File: src/rtl/decode_queue.sv
// Opcode pre-decode stage: splits each fetched opcode into fields, classifies it,
// and buffers the classification in a DEPTH-entry FIFO; branches resolve at dequeue.
module decode_queue #(
  parameter int unsigned DEPTH       = 2,
  parameter bit          ILLEGAL_NOP = 1'b0
) (
  input  logic                           i_clk,
  input  logic                           i_rst,
  input  logic                           flush,
  input  logic                           in_valid,
  input  logic [7:0]                     in_opcode,
  output logic                           in_ready,
  input  logic [7:0]                     pstatus,
  output logic                           out_valid,
  input  logic                           out_ready,
  output logic [7:0]                     out_opcode,
  output logic [4:0]                     out_initial_state,
  output logic                           out_single_byte,
  output logic                           out_idx_XY,
  output logic                           out_is_branch,
  output logic                           out_take_branch,
  output logic                           out_illegal,
  output logic                           out_read,
  output logic                           out_load,
  output logic                           out_store,
  output logic                           out_rmw,
  output logic [$clog2(DEPTH+1)-1:0]     count
);

  localparam int unsigned CNT_W = $clog2(DEPTH + 1);
  localparam int unsigned PTR_W = (DEPTH > 1) ? $clog2(DEPTH) : 1;

  // Sequencer start-state encodings shared with the cycle sequencer
  localparam logic [4:0] T0_FETCH  = 5'd0;
  localparam logic [4:0] T2_ZPG    = 5'd1;
  localparam logic [4:0] T2_ZPGXY  = 5'd2;
  localparam logic [4:0] T2_ABS    = 5'd3;
  localparam logic [4:0] T2_ABSXY  = 5'd4;
  localparam logic [4:0] T2_XIND   = 5'd5;
  localparam logic [4:0] T2_INDY   = 5'd6;
  localparam logic [4:0] T2_JMP    = 5'd7;
  localparam logic [4:0] T2_STACK  = 5'd8;
  localparam logic [4:0] T2_BRANCH = 5'd9;
  localparam logic [4:0] T_JAM     = 5'd31;

  typedef struct packed {
    logic [7:0] opcode;
    logic [4:0] state;
    logic       single_byte;
    logic       idx_xy;
    logic       is_branch;
    logic       illegal;
    logic       rd;
    logic       ld;
    logic       st;
    logic       rmw;
  } entry_t;

  entry_t             r_mem [DEPTH];
  logic [PTR_W-1:0]   r_wr_ptr;
  logic [PTR_W-1:0]   r_rd_ptr;
  logic [CNT_W-1:0]   r_count;

  logic [2:0]         w_a;
  logic [2:0]         w_b;
  logic [1:0]         w_c;
  logic               w_mem_none;
  entry_t             w_entry;
  entry_t             w_head;
  logic               w_valid;
  logic               w_push;
  logic               w_pop;
  logic               w_cond;
  logic               w_take;
  logic               w_unused_pstatus;

  assign w_a = in_opcode[7:5];
  assign w_b = in_opcode[4:2];
  assign w_c = in_opcode[1:0];

  // Classification of the offered opcode, stored with it at push time
  always_comb begin
    w_entry             = '0;
    w_entry.opcode      = in_opcode;
    w_entry.state       = T_JAM;
    w_entry.idx_xy      = 1'b1;
    case (w_b)
      3'd0: begin
        if (w_c[0])        w_entry.state = T2_XIND;
        else if (!w_a[2])  w_entry.state = T_JAM;
        else               w_entry.state = T0_FETCH;
      end
      3'd1: w_entry.state = T2_ZPG;
      3'd2: begin
        w_entry.state       = (w_c == 2'd0 && !w_a[2]) ? T2_STACK : T0_FETCH;
        w_entry.single_byte = ~w_c[0];
      end
      3'd3: w_entry.state = (w_a[2:1] == 2'b01 && w_c == 2'd0) ? T2_JMP : T2_ABS;
      3'd4: begin
        if (w_c == 2'd0) begin
          w_entry.is_branch = 1'b1;
        end else begin
          w_entry.state  = T2_INDY;
          w_entry.idx_xy = 1'b0;
        end
      end
      3'd5: begin
        w_entry.state  = T2_ZPGXY;
        w_entry.idx_xy = ~(w_c == 2'd2 && w_a[2:1] == 2'b10);
      end
      3'd6: begin
        if (!w_c[0]) begin
          w_entry.state       = T0_FETCH;
          w_entry.single_byte = 1'b1;
        end else begin
          w_entry.state  = T2_ABSXY;
          w_entry.idx_xy = 1'b0;
        end
      end
      default: begin
        w_entry.state  = T2_ABSXY;
        w_entry.idx_xy = ~(w_c == 2'd2 && w_a[2:1] == 2'b10);
      end
    endcase

    if (w_c == 2'd3) begin
      w_entry.illegal   = 1'b1;
      w_entry.is_branch = 1'b0;
      if (ILLEGAL_NOP) begin
        w_entry.state       = T0_FETCH;
        w_entry.single_byte = 1'b1;
        w_entry.idx_xy      = 1'b1;
      end else begin
        w_entry.state = T_JAM;
      end
    end

    w_mem_none = w_entry.single_byte | w_entry.is_branch | (w_entry.state == T_JAM);
    if (!w_mem_none) begin
      if (w_a == 3'd4 && in_opcode != 8'h80)    w_entry.st  = 1'b1;
      else if (w_a == 3'd5)                     w_entry.ld  = 1'b1;
      else if (w_c == 2'd2 && w_b[0])           w_entry.rmw = 1'b1;
      else                                      w_entry.rd  = 1'b1;
    end
  end

  assign w_valid = (r_count != '0);
  assign w_push  = in_valid & (r_count < CNT_W'(DEPTH));
  assign w_pop   = out_ready & w_valid;

  // Queue pointers and occupancy; flush empties the queue, reset wins over flush
  always_ff @(posedge i_clk) begin
    if (i_rst || flush) begin
      r_wr_ptr <= '0;
      r_rd_ptr <= '0;
      r_count  <= '0;
    end else begin
      if (w_push)
        r_wr_ptr <= (r_wr_ptr == PTR_W'(DEPTH - 1)) ? '0 : r_wr_ptr + PTR_W'(1);
      if (w_pop)
        r_rd_ptr <= (r_rd_ptr == PTR_W'(DEPTH - 1)) ? '0 : r_rd_ptr + PTR_W'(1);
      if (w_push && !w_pop)
        r_count <= r_count + CNT_W'(1);
      else if (w_pop && !w_push)
        r_count <= r_count - CNT_W'(1);
    end
  end

  always_ff @(posedge i_clk) begin
    if (w_push && !flush && !i_rst)
      r_mem[r_wr_ptr] <= w_entry;
  end

  assign w_head = r_mem[r_rd_ptr];

  // Branch condition against live flags: a[2:1] picks N/V/C/Z, a[0] picks polarity
  always_comb begin
    case (w_head.opcode[7:5])
      3'd0:    w_cond = ~pstatus[7];
      3'd1:    w_cond =  pstatus[7];
      3'd2:    w_cond = ~pstatus[6];
      3'd3:    w_cond =  pstatus[6];
      3'd4:    w_cond = ~pstatus[0];
      3'd5:    w_cond =  pstatus[0];
      3'd6:    w_cond = ~pstatus[1];
      default: w_cond =  pstatus[1];
    endcase
  end

  assign w_unused_pstatus = ^pstatus[5:2];
  assign w_take = w_valid & w_head.is_branch & w_cond;

  assign in_ready          = (r_count < CNT_W'(DEPTH));
  assign out_valid         = w_valid;
  assign count             = r_count;
  assign out_opcode        = w_valid ? w_head.opcode : 8'h00;
  assign out_initial_state = !w_valid          ? 5'd0 :
                             w_head.is_branch  ? (w_take ? T2_BRANCH : T0_FETCH) :
                                                 w_head.state;
  assign out_single_byte   = w_valid & w_head.single_byte;
  assign out_idx_XY        = w_valid & w_head.idx_xy;
  assign out_is_branch     = w_valid & w_head.is_branch;
  assign out_take_branch   = w_take;
  assign out_illegal       = w_valid & w_head.illegal;
  assign out_read          = w_valid & w_head.rd;
  assign out_load          = w_valid & w_head.ld;
  assign out_store         = w_valid & w_head.st;
  assign out_rmw           = w_valid & w_head.rmw;

endmodule

File: config.mk
export PLATFORM = ihp-sg13g2
export DESIGN_NAME = decode_queue
export DESIGN_NICKNAME = d
export VERILOG_FILES = /design/src/rtl/decode_queue.sv
export SDC_FILE = /design/constraint.sdc
export NUM_CORES = 1
export LEC_CHECK = 0
export ABC_CLOCK_PERIOD_IN_PS = 2700
export BUFFER_PORTS_ARGS = -buffer_cell sg13g2_buf_1
export CORE_MARGIN = 20
export CORE_UTILIZATION = 32
export DETAILED_ROUTE_END_ITERATION = 10
export GPL_ROUTABILITY_DRIVEN = 0
export HOLD_SLACK_MARGIN = 0.05
export PLACE_DENSITY = 0.58
export REMOVE_ABC_BUFFERS = 1
export SLEW_MARGIN = 20
export SYNTH_ARGS = -nofsm -noshare
export SYNTH_HDL_FRONTEND = slang
export SYNTH_SLANG_ARGS = --single-unit
File: constraint.sdc
create_clock -name i_clk -period 2.7 [get_ports i_clk]
set_clock_uncertainty 0.2 [all_clocks]
set_input_delay 0 -clock i_clk [delete_from_list [all_inputs] [get_ports i_clk]]
set_output_delay 0 -clock i_clk [all_outputs]
set_load 0.02 [all_outputs]
==> flow_metrics.env, run 1 <==
export IMPL_avgSynthCellArea_sq_um=16.7
export IMPL_critical_path_buf_inv_count=6
export IMPL_wl_metal3_um=3900
export IMPL_synth_top_area_share_pct=51.2
export IMPL_tap_cells=0
export IMPL_drive_gt1_share_pct=3.11
export IMPL_grt_use_total_pct=4.63
export IMPL_worstHoldStart="r_mem[1][12]$_DFFE_PP_"
export IMPL_io_buffers=42
export IMPL_power_uw=1590
export IMPL_tritoncts="built"
export IMPL_critPathSlowestCell="dlygate4sd3_1"
export IMPL_cts_root_buf="buf_4"
export IMPL_hold_path_class="reg2reg"
export IMPL_cp_top_family="buffers and inverters"
export IMPL_power_density_nw_per_um2=288
export IMPL_hold_viol_final=0
export IMPL_grt_overflow=0
export IMPL_antenna_left=0
export IMPL_dr_wl_metal4_um=24
export IMPL_area_delta_synth_final_pct=22.4
export IMPL_vdd_drop_max_uv=2820
export IMPL_period_needed_ns=2.11
export IMPL_drt_pass1_iterations=3
export IMPL_grt_antenna_before_repair=0
export IMPL_grt_max_degree=9
export IMPL_yosys_cell_types_count=30
export IMPL_cts_buffers=9
export IMPL_htree_num_levels=3
export IMPL_fp_dieW_um=159
export IMPL_die_h_um=159
export IMPL_status="finished clean"
export IMPL_cp_cell_sequence="dlygate4sd3_1, buf_1, nor2_1, dlygate4sd3_1, nand2_1, dlygate4sd3_1, or2_1, buf_1, buf_1, o21ai_1"
export IMPL_end_kind="flip-flop"
export IMPL_fin_nets=408
export IMPL_synthesis_area_sq_um=4500
export IMPL_cts_sinks=47
export IMPL_cts_resized_gates=0
export IMPL_ys_warn_count=1
export IMPL_vias=1995
export IMPL_setup_viol=0
export IMPL_path_clk_slew_ns=0.05
export IMPL_clock_path_buffers=2
export IMPL_setup_tns_ns=0
export IMPL_netlist_top_cells_area="dfrbpq_1, mux2_1, nand2_1"
export IMPL_rr_startpoint="count[1]$_SDFFE_PP0P_"
export IMPL_relSlewSlack_pct=89.0
export IMPL_worstSetupStartpoint="flush"
export IMPL_worst_slew_pin_slew_ns=0.275
export IMPL_grt_setup_unrepaired="false"
export IMPL_ioPinCount=47
export IMPL_grt_first_pass_wirelength_um=13300
export IMPL_wl_metal2_um=4210
export IMPL_rows=30
export IMPL_max_cap_violations=0
export IMPL_drc=0
export IMPL_synth_area_leader_cell="dfrbpq_1"
export IMPL_critPathMaxStageDelay_ns=0.44
export IMPL_dieArea_sq_um=25100
export IMPL_routedWlPerCell_um=21.1
export IMPL_first_global_vias=2187
export IMPL_diodes=0
export IMPL_drt_first_iter_violations=84
export IMPL_critPathLaunchType="input pin"
export IMPL_cp_arrival_ns=2.01
export IMPL_clk_latency_ns=0.23
export IMPL_synth_seq_area_share_pct=51.2
export IMPL_drv_slew=0
export IMPL_finalWirelength_um=8130
export IMPL_vias_per_cell=5.17
export IMPL_floorplan_initialDensity_pct=33.6
export IMPL_critPathMaxFanout=8
export IMPL_dp_hpwl_um=6400
export IMPL_p_leak_uw=0.515
export IMPL_path_class="in2reg"
export IMPL_cp_required_ns=2.60
export IMPL_period_share_pct=78.1
export IMPL_clock_fmax_mhz=474
export IMPL_ys_ff_latch=47
export IMPL_core_sq_um=13400
export IMPL_syn_instance_count=269
export IMPL_drv_fanout=0
area by class of cell:
class | count | area, sq um
fill | 837 | 7890
sequential | 47 | 2300
multi-input combinational | 195 | 1970
timing repair buffer | 78 | 702
tie | 47 | 341
clock buffer | 9 | 131
inverter | 9 | 49.0
clock inverter | 1 | 5.44
worst register-to-register path: cells and delay by family, from the launching register on:
kind | cells | stage delay (ns)
buffers and inverters | 3 | 0.72
AO/OA/AOI/OAI | 1 | 0.12
flip-flops | 1 | 0.23
AND/OR/NAND/NOR | 3 | 0.39
report_power, final:
group / internal [uW] / switching, uW / total, uW
logic: 101 / 98.1 / 199
registers: 1080 / 33.1 / 1110
clock network: 124 / 152 / 277
sequential cells by signal, summed over array words and instances (netlist names), named ones only:
name,cells
r_mem,42
r_rd_ptr,1
count,2
r_wr_ptr,1
cell families (layout without fill, tap and decap cells):
| group | Yosys count | after routing | synth area share (%) |
|---|---|---|---|
| buffers and inverters | 26 | 97 | 4.76 |
| XOR/XNOR | 3 | 3 | 0.968 |
| other | 1 | 47 | 0.161 |
| flip-flops | 47 | 47 | 51.2 |
| AND/OR/NAND/NOR | 106 | 106 | 19.5 |
| multiplexers | 24 | 24 | 10.1 |
| AO/OA/AOI/OAI | 62 | 62 | 13.3 |
synth_stat cells (all sizes together):
cell type / instances
o21ai: 30
nand3: 3
and2: 6
a21oi: 23
nor2: 16
nor3: 3
a221oi: 4
nand2: 44
a21o: 3
dfrbpq: 47
or2: 1
inv: 9
or3: 1
nand2b: 17
nor2b: 12
xnor2: 1
and3: 1
nand3b: 2
mux2: 23
xor2: 2
a22oi: 2
tiehi: 1
mux4: 1
buf: 17
metal layers:
metal	track usage [%]	part of all wire, %	vias up
Metal1	-	-	1130
Metal2	10.6	52	859
Metal3	8.17	48	6
Metal4	0	0.30	0
Metal5	0	0	-
what timing repair did:
item                                   in CTS  in global routing
hold buffers                               15                  0
endpoints found under the hold margin      43                  0
setup buffers                               0                  0
path summary, 6_finish.rpt:
path,end,slack (ns),cells past startpoint
setup / recovery,r_mem[0][0]$_DFFE_PP_,0.59,10
hold / removal,r_mem[1][12]$_DFFE_PP_,0.08,2
setup reg to reg,r_mem[0][0]$_DFFE_PP_,0.92,7
hold reg to reg,r_mem[1][12]$_DFFE_PP_,0.08,2
metrics by stage:
stage                     cells  instance area (sq um)  util, %  setup WS [ns]  hold slack [ns]
after floorplan             298                   4670        -          0.941          -0.0811
final                       386                   5500     41.1          0.591           0.0845
after detailed placement    361                   5120     38.3           1.18           0.0437
after CTS                   386                   5500     41.1          0.564           0.0883
after global routing        386                   5500     41.1          0.432            0.104
after global placement      361                   5120     38.3           1.19           0.0446
layout by cell type (no fill, tap or decap):
master         instances
tiehi                 47
nand2b_1              17
nor2_2                 1
or2_1                  1
buf_4                  9
and3_1                 1
nor3_1                 3
or3_1                  1
mux4_1                 1
nand3_1                3
o21ai_1               30
and2_2                 1
nand3b_1               2
mux2_1                23
nor2b_2                1
nor2b_1               11
nor2_1                15
a221oi_1               4
inv_1                 10
xnor2_1                1
dlygate4sd3_1         15
a21o_1                 3
buf_1                 63
a21oi_1               23
nand2_1               44
and2_1                 5
xor2_1                 2
a22oi_1                2
dfrbpq_1              47
No activity file was read; power rests on OpenSTA's default activity.
==> inputs of run 2 (changes only) <==
--- a/config.mk
+++ b/config.mk
@@ -5,7 +5,7 @@
 export SDC_FILE = /design/constraint.sdc
 export NUM_CORES = 1
 export LEC_CHECK = 0
-export ABC_CLOCK_PERIOD_IN_PS = 2700
+export ABC_CLOCK_PERIOD_IN_PS = 2050
 export BUFFER_PORTS_ARGS = -buffer_cell sg13g2_buf_1
 export CORE_MARGIN = 20
 export CORE_UTILIZATION = 32
==> constraint.sdc (replaced) <==
create_clock -name i_clk -period 2.05 [get_ports i_clk]
set_clock_uncertainty 0.2 [all_clocks]
set_input_delay 0 -clock i_clk [delete_from_list [all_inputs] [get_ports i_clk]]
set_output_delay 0 -clock i_clk [all_outputs]
set_load 0.02 [all_outputs]
==> run 2 against run 1 <==
  * Clock power is 30% higher
  * First-iteration DRC count is 37% lower
  * Setup slack worse by 0.30 ns
  * Highest routed layer unchanged
  * Final area is 0.59% higher
  * Core utilization is 0.24 points higher
  * Total power is 32% higher
  * Combinational power is 36% higher
  * Global-route usage is 0.093 points lower
  * Register-to-register slack worse by 0.45 ns
  * Sequential share of layout area is 0.25 points lower
  * Worst hold slack better by 0.0015 ns
  * Flip-flop and latch count stayed put
==> flow_metrics.env, run 2 (synthesis gave the netlist of run 1 again) <==
export IMPL_drv_fanout=0
export IMPL_tap_cells=0
export IMPL_grt_antenna_before_repair=0
export IMPL_vdd_drop_max_uv=3660
export IMPL_drt_first_iter_violations=53
export IMPL_clk_latency_ns=0.23
export IMPL_p_int_uw=1720
export IMPL_cp_required_ns=1.95
export IMPL_grt_setup_unrepaired="false"
export IMPL_cts_sinks=47
export IMPL_setup_tns_ns=0
export IMPL_worst_slew_pin_slew_ns=0.403
export IMPL_fin_nets=411
export IMPL_path_clk_slew_ns=0.05
export IMPL_cp_top_family="buffers and inverters"
export IMPL_p_leak_uw=0.509
export IMPL_power_density_nw_per_um2=378
export IMPL_clkPwrFrac_pct=17.2
export IMPL_drt_pass1_iterations=4
export IMPL_worstHoldStart="r_mem[1][0]$_DFFE_PP_"
export IMPL_dieArea_sq_um=25100
export IMPL_relSlewSlack_pct=83.9
export IMPL_cts_root_buf="buf_4"
export IMPL_drive_gt1_share_pct=3.34
export IMPL_first_global_vias=2082
export IMPL_critPathLaunchType="input pin"
export IMPL_critPathMaxFanout=8
export IMPL_die_h_um=159
export IMPL_vias_per_cell=5.14
export IMPL_period_share_pct=85.9
export IMPL_max_cap_violations=0
export IMPL_fp_dieW_um=159
export IMPL_setup_viol=0
export IMPL_routedWlPerCell_um=21.0
export IMPL_drc=0
export IMPL_grt_first_pass_wirelength_um=13000
export IMPL_grt_max_degree=9
export IMPL_tritoncts="built"
export IMPL_clock_fmax_mhz=568
export IMPL_core_sq_um=13400
export IMPL_n_fill_cell=854
export IMPL_cp_arrival_ns=1.66
export IMPL_mostFrequentLayoutCells="buf_1, dfrbpq_1, tiehi"
export IMPL_hold_viol_final=0
export IMPL_end_kind="flip-flop"
export IMPL_io_buffers=42
export IMPL_period_needed_ns=1.76
export IMPL_regMostFlops="r_mem"
export IMPL_diodes=0
export IMPL_switching_share_pct=17.7
export IMPL_floorplan_initialDensity_pct=33.6
export IMPL_vias=1998
export IMPL_hold_path_class="reg2reg"
export IMPL_status="finished clean"
export IMPL_cts_buffers=9
export IMPL_dp_hpwl_um=6490
export IMPL_htree_num_levels=3
export IMPL_p_switching_uw=370
export IMPL_rr_startpoint="count[1]$_SDFFE_PP0P_"
export IMPL_path_class="in2reg"
export IMPL_pwr_share_seq_pct=69.9
export IMPL_critical_path_buf_inv_count=6
export IMPL_grt_use_total_pct=4.54
export IMPL_rows=30
export IMPL_worstSetupStartpoint="i_rst"
export IMPL_ioPinCount=47
export IMPL_area_delta_synth_final_pct=23.1
export IMPL_grt_overflow=0
export IMPL_finalWirelength_um=8170
export IMPL_clock_path_buffers=2
export IMPL_cp_cell_sequence="dlygate4sd3_1, buf_1, nor2_1, dlygate4sd3_1, nand3_1, buf_1, buf_2, buf_1, o21ai_1"
export IMPL_combPwrFrac_pct=13.0
export IMPL_dp_slack_ns=0.575
export IMPL_timing_final_ws_setup_ns=0.290
export IMPL_final_common_cell="buf_1"
export IMPL_largest_reg_flops=42
export IMPL_critPathMaxStageDelay_ns=0.45
export IMPL_antenna_left=0
export IMPL_critPathSlowestCell="dlygate4sd3_1"
export IMPL_crit_path_frequent_cell="buf_1"
export IMPL_drv_slew=0
-- run 2: changes by cell type in the layout (fill, tap and decap cells not counted) --
cell and delta:
dlygate4sd3_1 +1, buf_2 +1, buf_1 +1
-- run 2: layer usage --
layer,vias up,global-route usage (%),wire length (um)
Metal3,16,7.91,3820
Metal4,0,0,79
Metal5,-,0,0
Metal2,849,10.5,4270
Metal1,1133,-,-
-- run 2: cell type report --
class / instances / area [sq um] / share of cell area (%)
sequential: 47 / 2300 / 41.6
multi-input combinational: 195 / 1970 / 35.6
timing repair buffer: 81 / 735 / 13.3
tie: 47 / 341 / 6.16
clock buffer: 9 / 131 / 2.36
inverter: 9 / 49.0 / 0.885
clock inverter: 1 / 5.44 / 0.0983
-- run 2: per-stage QoR --
step | area [sq um] | hold slack [ns] | instances | utilization (%) | total power, uW
after floorplan | 4670 | -0.0811 | 298 | - | 1650
after global placement | 5140 | 0.0308 | 363 | 38.4 | 1720
after detailed placement | 5140 | 0.0383 | 363 | 38.4 | 1730
after CTS | 5540 | 0.0887 | 389 | 41.4 | 2110
after global routing | 5540 | 0.0953 | 389 | 41.4 | 2180
final | 5540 | 0.0860 | 389 | 41.4 | 2100
-- run 2: worst paths after layout --
path	slack, ns	depth (start not counted)	end
setup reg to reg	0.47	5	r_mem[0][19]$_DFFE_PP_
hold / removal	0.09	2	r_mem[1][0]$_DFFE_PP_
setup / recovery	0.29	9	r_mem[1][12]$_DFFE_PP_
hold reg to reg	0.09	2	r_mem[1][0]$_DFFE_PP_
-- run 2: worst reg2reg max path, delay by kind of cell, from the launching register on --
kind	cells	stage delay [ns]
and+or+nand+nor	3	0.46
buffers and inverters	1	0.38
DFF	1	0.23
muxes	1	0.21
-- run 2: what timing repair did --
item,in CTS,in global routing
resized for setup,0,0
hold buffers,16,0
setup buffers,0,0
endpoints found under the hold margin,43,0
-- run 2: power groups by stage --
stage	clock (uW)	sequential [uW]	combinational, uW
floorplan	0	1470	178
global placement	0	1480	245
detailed placement	0	1480	248
CTS	372	1460	276
global route	406	1470	306
finish	360	1460	271
==> inputs of run 3 (changes only) <==
--- a/config.mk
+++ b/config.mk
@@ -12,7 +12,6 @@
 export DETAILED_ROUTE_END_ITERATION = 10
 export GPL_ROUTABILITY_DRIVEN = 0
 export HOLD_SLACK_MARGIN = 0.05
-export PLACE_DENSITY = 0.58
 export REMOVE_ABC_BUFFERS = 1
 export SLEW_MARGIN = 20
 export SYNTH_ARGS = -nofsm -noshare
==> run 3 against run 2 <==
  * Routed wire length increased by 4.1%
  * Combinational power about the same
  * Sequential share of layout area decreased by 0.23 points
  * Core utilization increased by 0.23 points
  * Register-to-register slack got worse by 0.24 ns
==> flow_metrics.env, run 3 (synthesis gave the netlist of run 1 again) <==
export IMPL_vias=2044
export IMPL_cp_arrival_ns=1.72
export IMPL_setup_tns_ns=0
export IMPL_drv_slew=0
export IMPL_regMostFlops="r_mem"
export IMPL_cts_root_buf="buf_4"
export IMPL_vias_per_cell=5.24
export IMPL_tritoncts="built"
export IMPL_hold_path_class="reg2reg"
export IMPL_finish_utilization_pct=41.6
export IMPL_cts_sinks=47
export IMPL_whs_ns=0.0852
export IMPL_path_clk_slew_ns=0.05
export IMPL_critPathMaxFanout=8
export IMPL_grt_overflow=0
export IMPL_first_global_vias=2181
export IMPL_tap_cells=0
export IMPL_drt_pass1_iterations=4
export IMPL_core_sq_um=13400
export IMPL_placed_cell_area_sq_um=5140
export IMPL_dieArea_sq_um=25100
export IMPL_clock_path_buffers=2
export IMPL_power_density_nw_per_um2=376
export IMPL_cts_buffers=9
export IMPL_vdd_drop_max_uv=8920
export IMPL_fin_nets=412
export IMPL_end_kind="flip-flop"
export IMPL_area_delta_synth_final_pct=23.8
export IMPL_grt_setup_unrepaired="false"
export IMPL_hold_viol_final=0
export IMPL_grt_first_pass_wirelength_um=13400
export IMPL_cts_resized_gates=0
export IMPL_critPathLaunchType="flip-flop"
export IMPL_clk_latency_ns=0.23
export IMPL_die_h_um=159
export IMPL_relSlewSlack_pct=86.4
export IMPL_drt_first_iter_violations=65
export IMPL_clock_fmax_mhz=550
export IMPL_grt_antenna_before_repair=0
export IMPL_grt_use_total_pct=4.71
export IMPL_htree_num_levels=3
export IMPL_dp_hpwl_um=6510
export IMPL_design_area_sq_um=5570
export IMPL_setup_viol=0
export IMPL_drc=0
export IMPL_antenna_left=0
export IMPL_drv_fanout=0
export IMPL_routedWlPerCell_um=21.8
export IMPL_cp_required_ns=1.95
export IMPL_finalWirelength_um=8500
export IMPL_period_needed_ns=1.82
export IMPL_status="finished clean"
export IMPL_mostFrequentLayoutCells="buf_1, dfrbpq_1, tiehi"
export IMPL_ioPinCount=47
export IMPL_final_cells=390
export IMPL_max_cap_violations=0
export IMPL_diodes=0
export IMPL_grt_max_degree=9
export IMPL_p_leak_uw=0.515
export IMPL_n_fill_cell=831
export IMPL_floorplan_initialDensity_pct=33.6
export IMPL_final_common_cell="buf_1"
export IMPL_path_class="reg2reg"
export IMPL_period_share_pct=88.6
export IMPL_worst_slew_pin_slew_ns=0.340
export IMPL_fp_dieW_um=159
export IMPL_dp_cells=362
export IMPL_io_buffers=42
export IMPL_rows=30
export IMPL_drive_gt1_share_pct=3.33
export IMPL_largest_reg_flops=42
-- run 3: cell types whose count changed in the layout (fill, tap and decap cells not counted) --
cell,previous run,this run
dlygate4sd3_1,16,18
buf_1,64,63
buf_2,1,0
buf_4,9,10
-- run 3: worst max-delay path, cell delays in order, from the launching register on --
cell and delay [ns]:
dfrbpq_1 0.24, nor2b_2 0.13, nand2_1 0.07, dlygate4sd3_1 0.40, or2_1 0.19, buf_1 0.17, buf_1 0.16, o21ai_1 0.11
-- run 3: what timing repair did --
action	CTS	global route
hold endpoints to repair	43	0
setup buffers	0	0
hold buffers	18	0
-- run 3: worst paths after layout --
check	startpoint	end	slack [ns]	cells past startpoint
worst max-delay path	count[1]$_SDFFE_PP0P_	r_mem[0][12]$_DFFE_PP_	0.23	7
worst min register to register	r_mem[0][4]$_DFFE_PP_	r_mem[0][4]$_DFFE_PP_	0.09	2
worst max register to register	count[1]$_SDFFE_PP0P_	r_mem[0][12]$_DFFE_PP_	0.23	7
worst min-delay path	r_mem[0][4]$_DFFE_PP_	r_mem[0][4]$_DFFE_PP_	0.09	2
-- run 3: per-layer routing --
layer   up-vias  routed length, um  GRT usage, %
Metal1     1138                  -             -
Metal2      887               4410          10.9
Metal3       19               4000          8.25
Metal4        0                 87             0
Metal5        -                  0             0
-- run 3: through the flow --
stage          total power, uW  worst slack (ns)
6_report                  2090             0.233
4_1_cts                   2110             0.210
2_1_floorplan             1650             0.291
3_5_place_dp              1730             0.570
3_3_place_gp              1720             0.608
5_1_grt                   2180            0.0870
-- run 3: cell type report --
cell class	count	area (sq um)	area share, %
Clock inverter	1	5.44	0.0978
Clock buffer	9	131	2.35
Tie cell	47	341	6.13
Timing Repair Buffer	82	766	13.8
Sequential cell	47	2300	41.3
Inverter	9	49.0	0.880
Multi-Input combinational cell	195	1970	35.5
-- run 3: report_power, final --
part / internal [uW] / switching (uW)
registers: 1420 / 45.5
logic: 135 / 133
clock network: 163 / 195
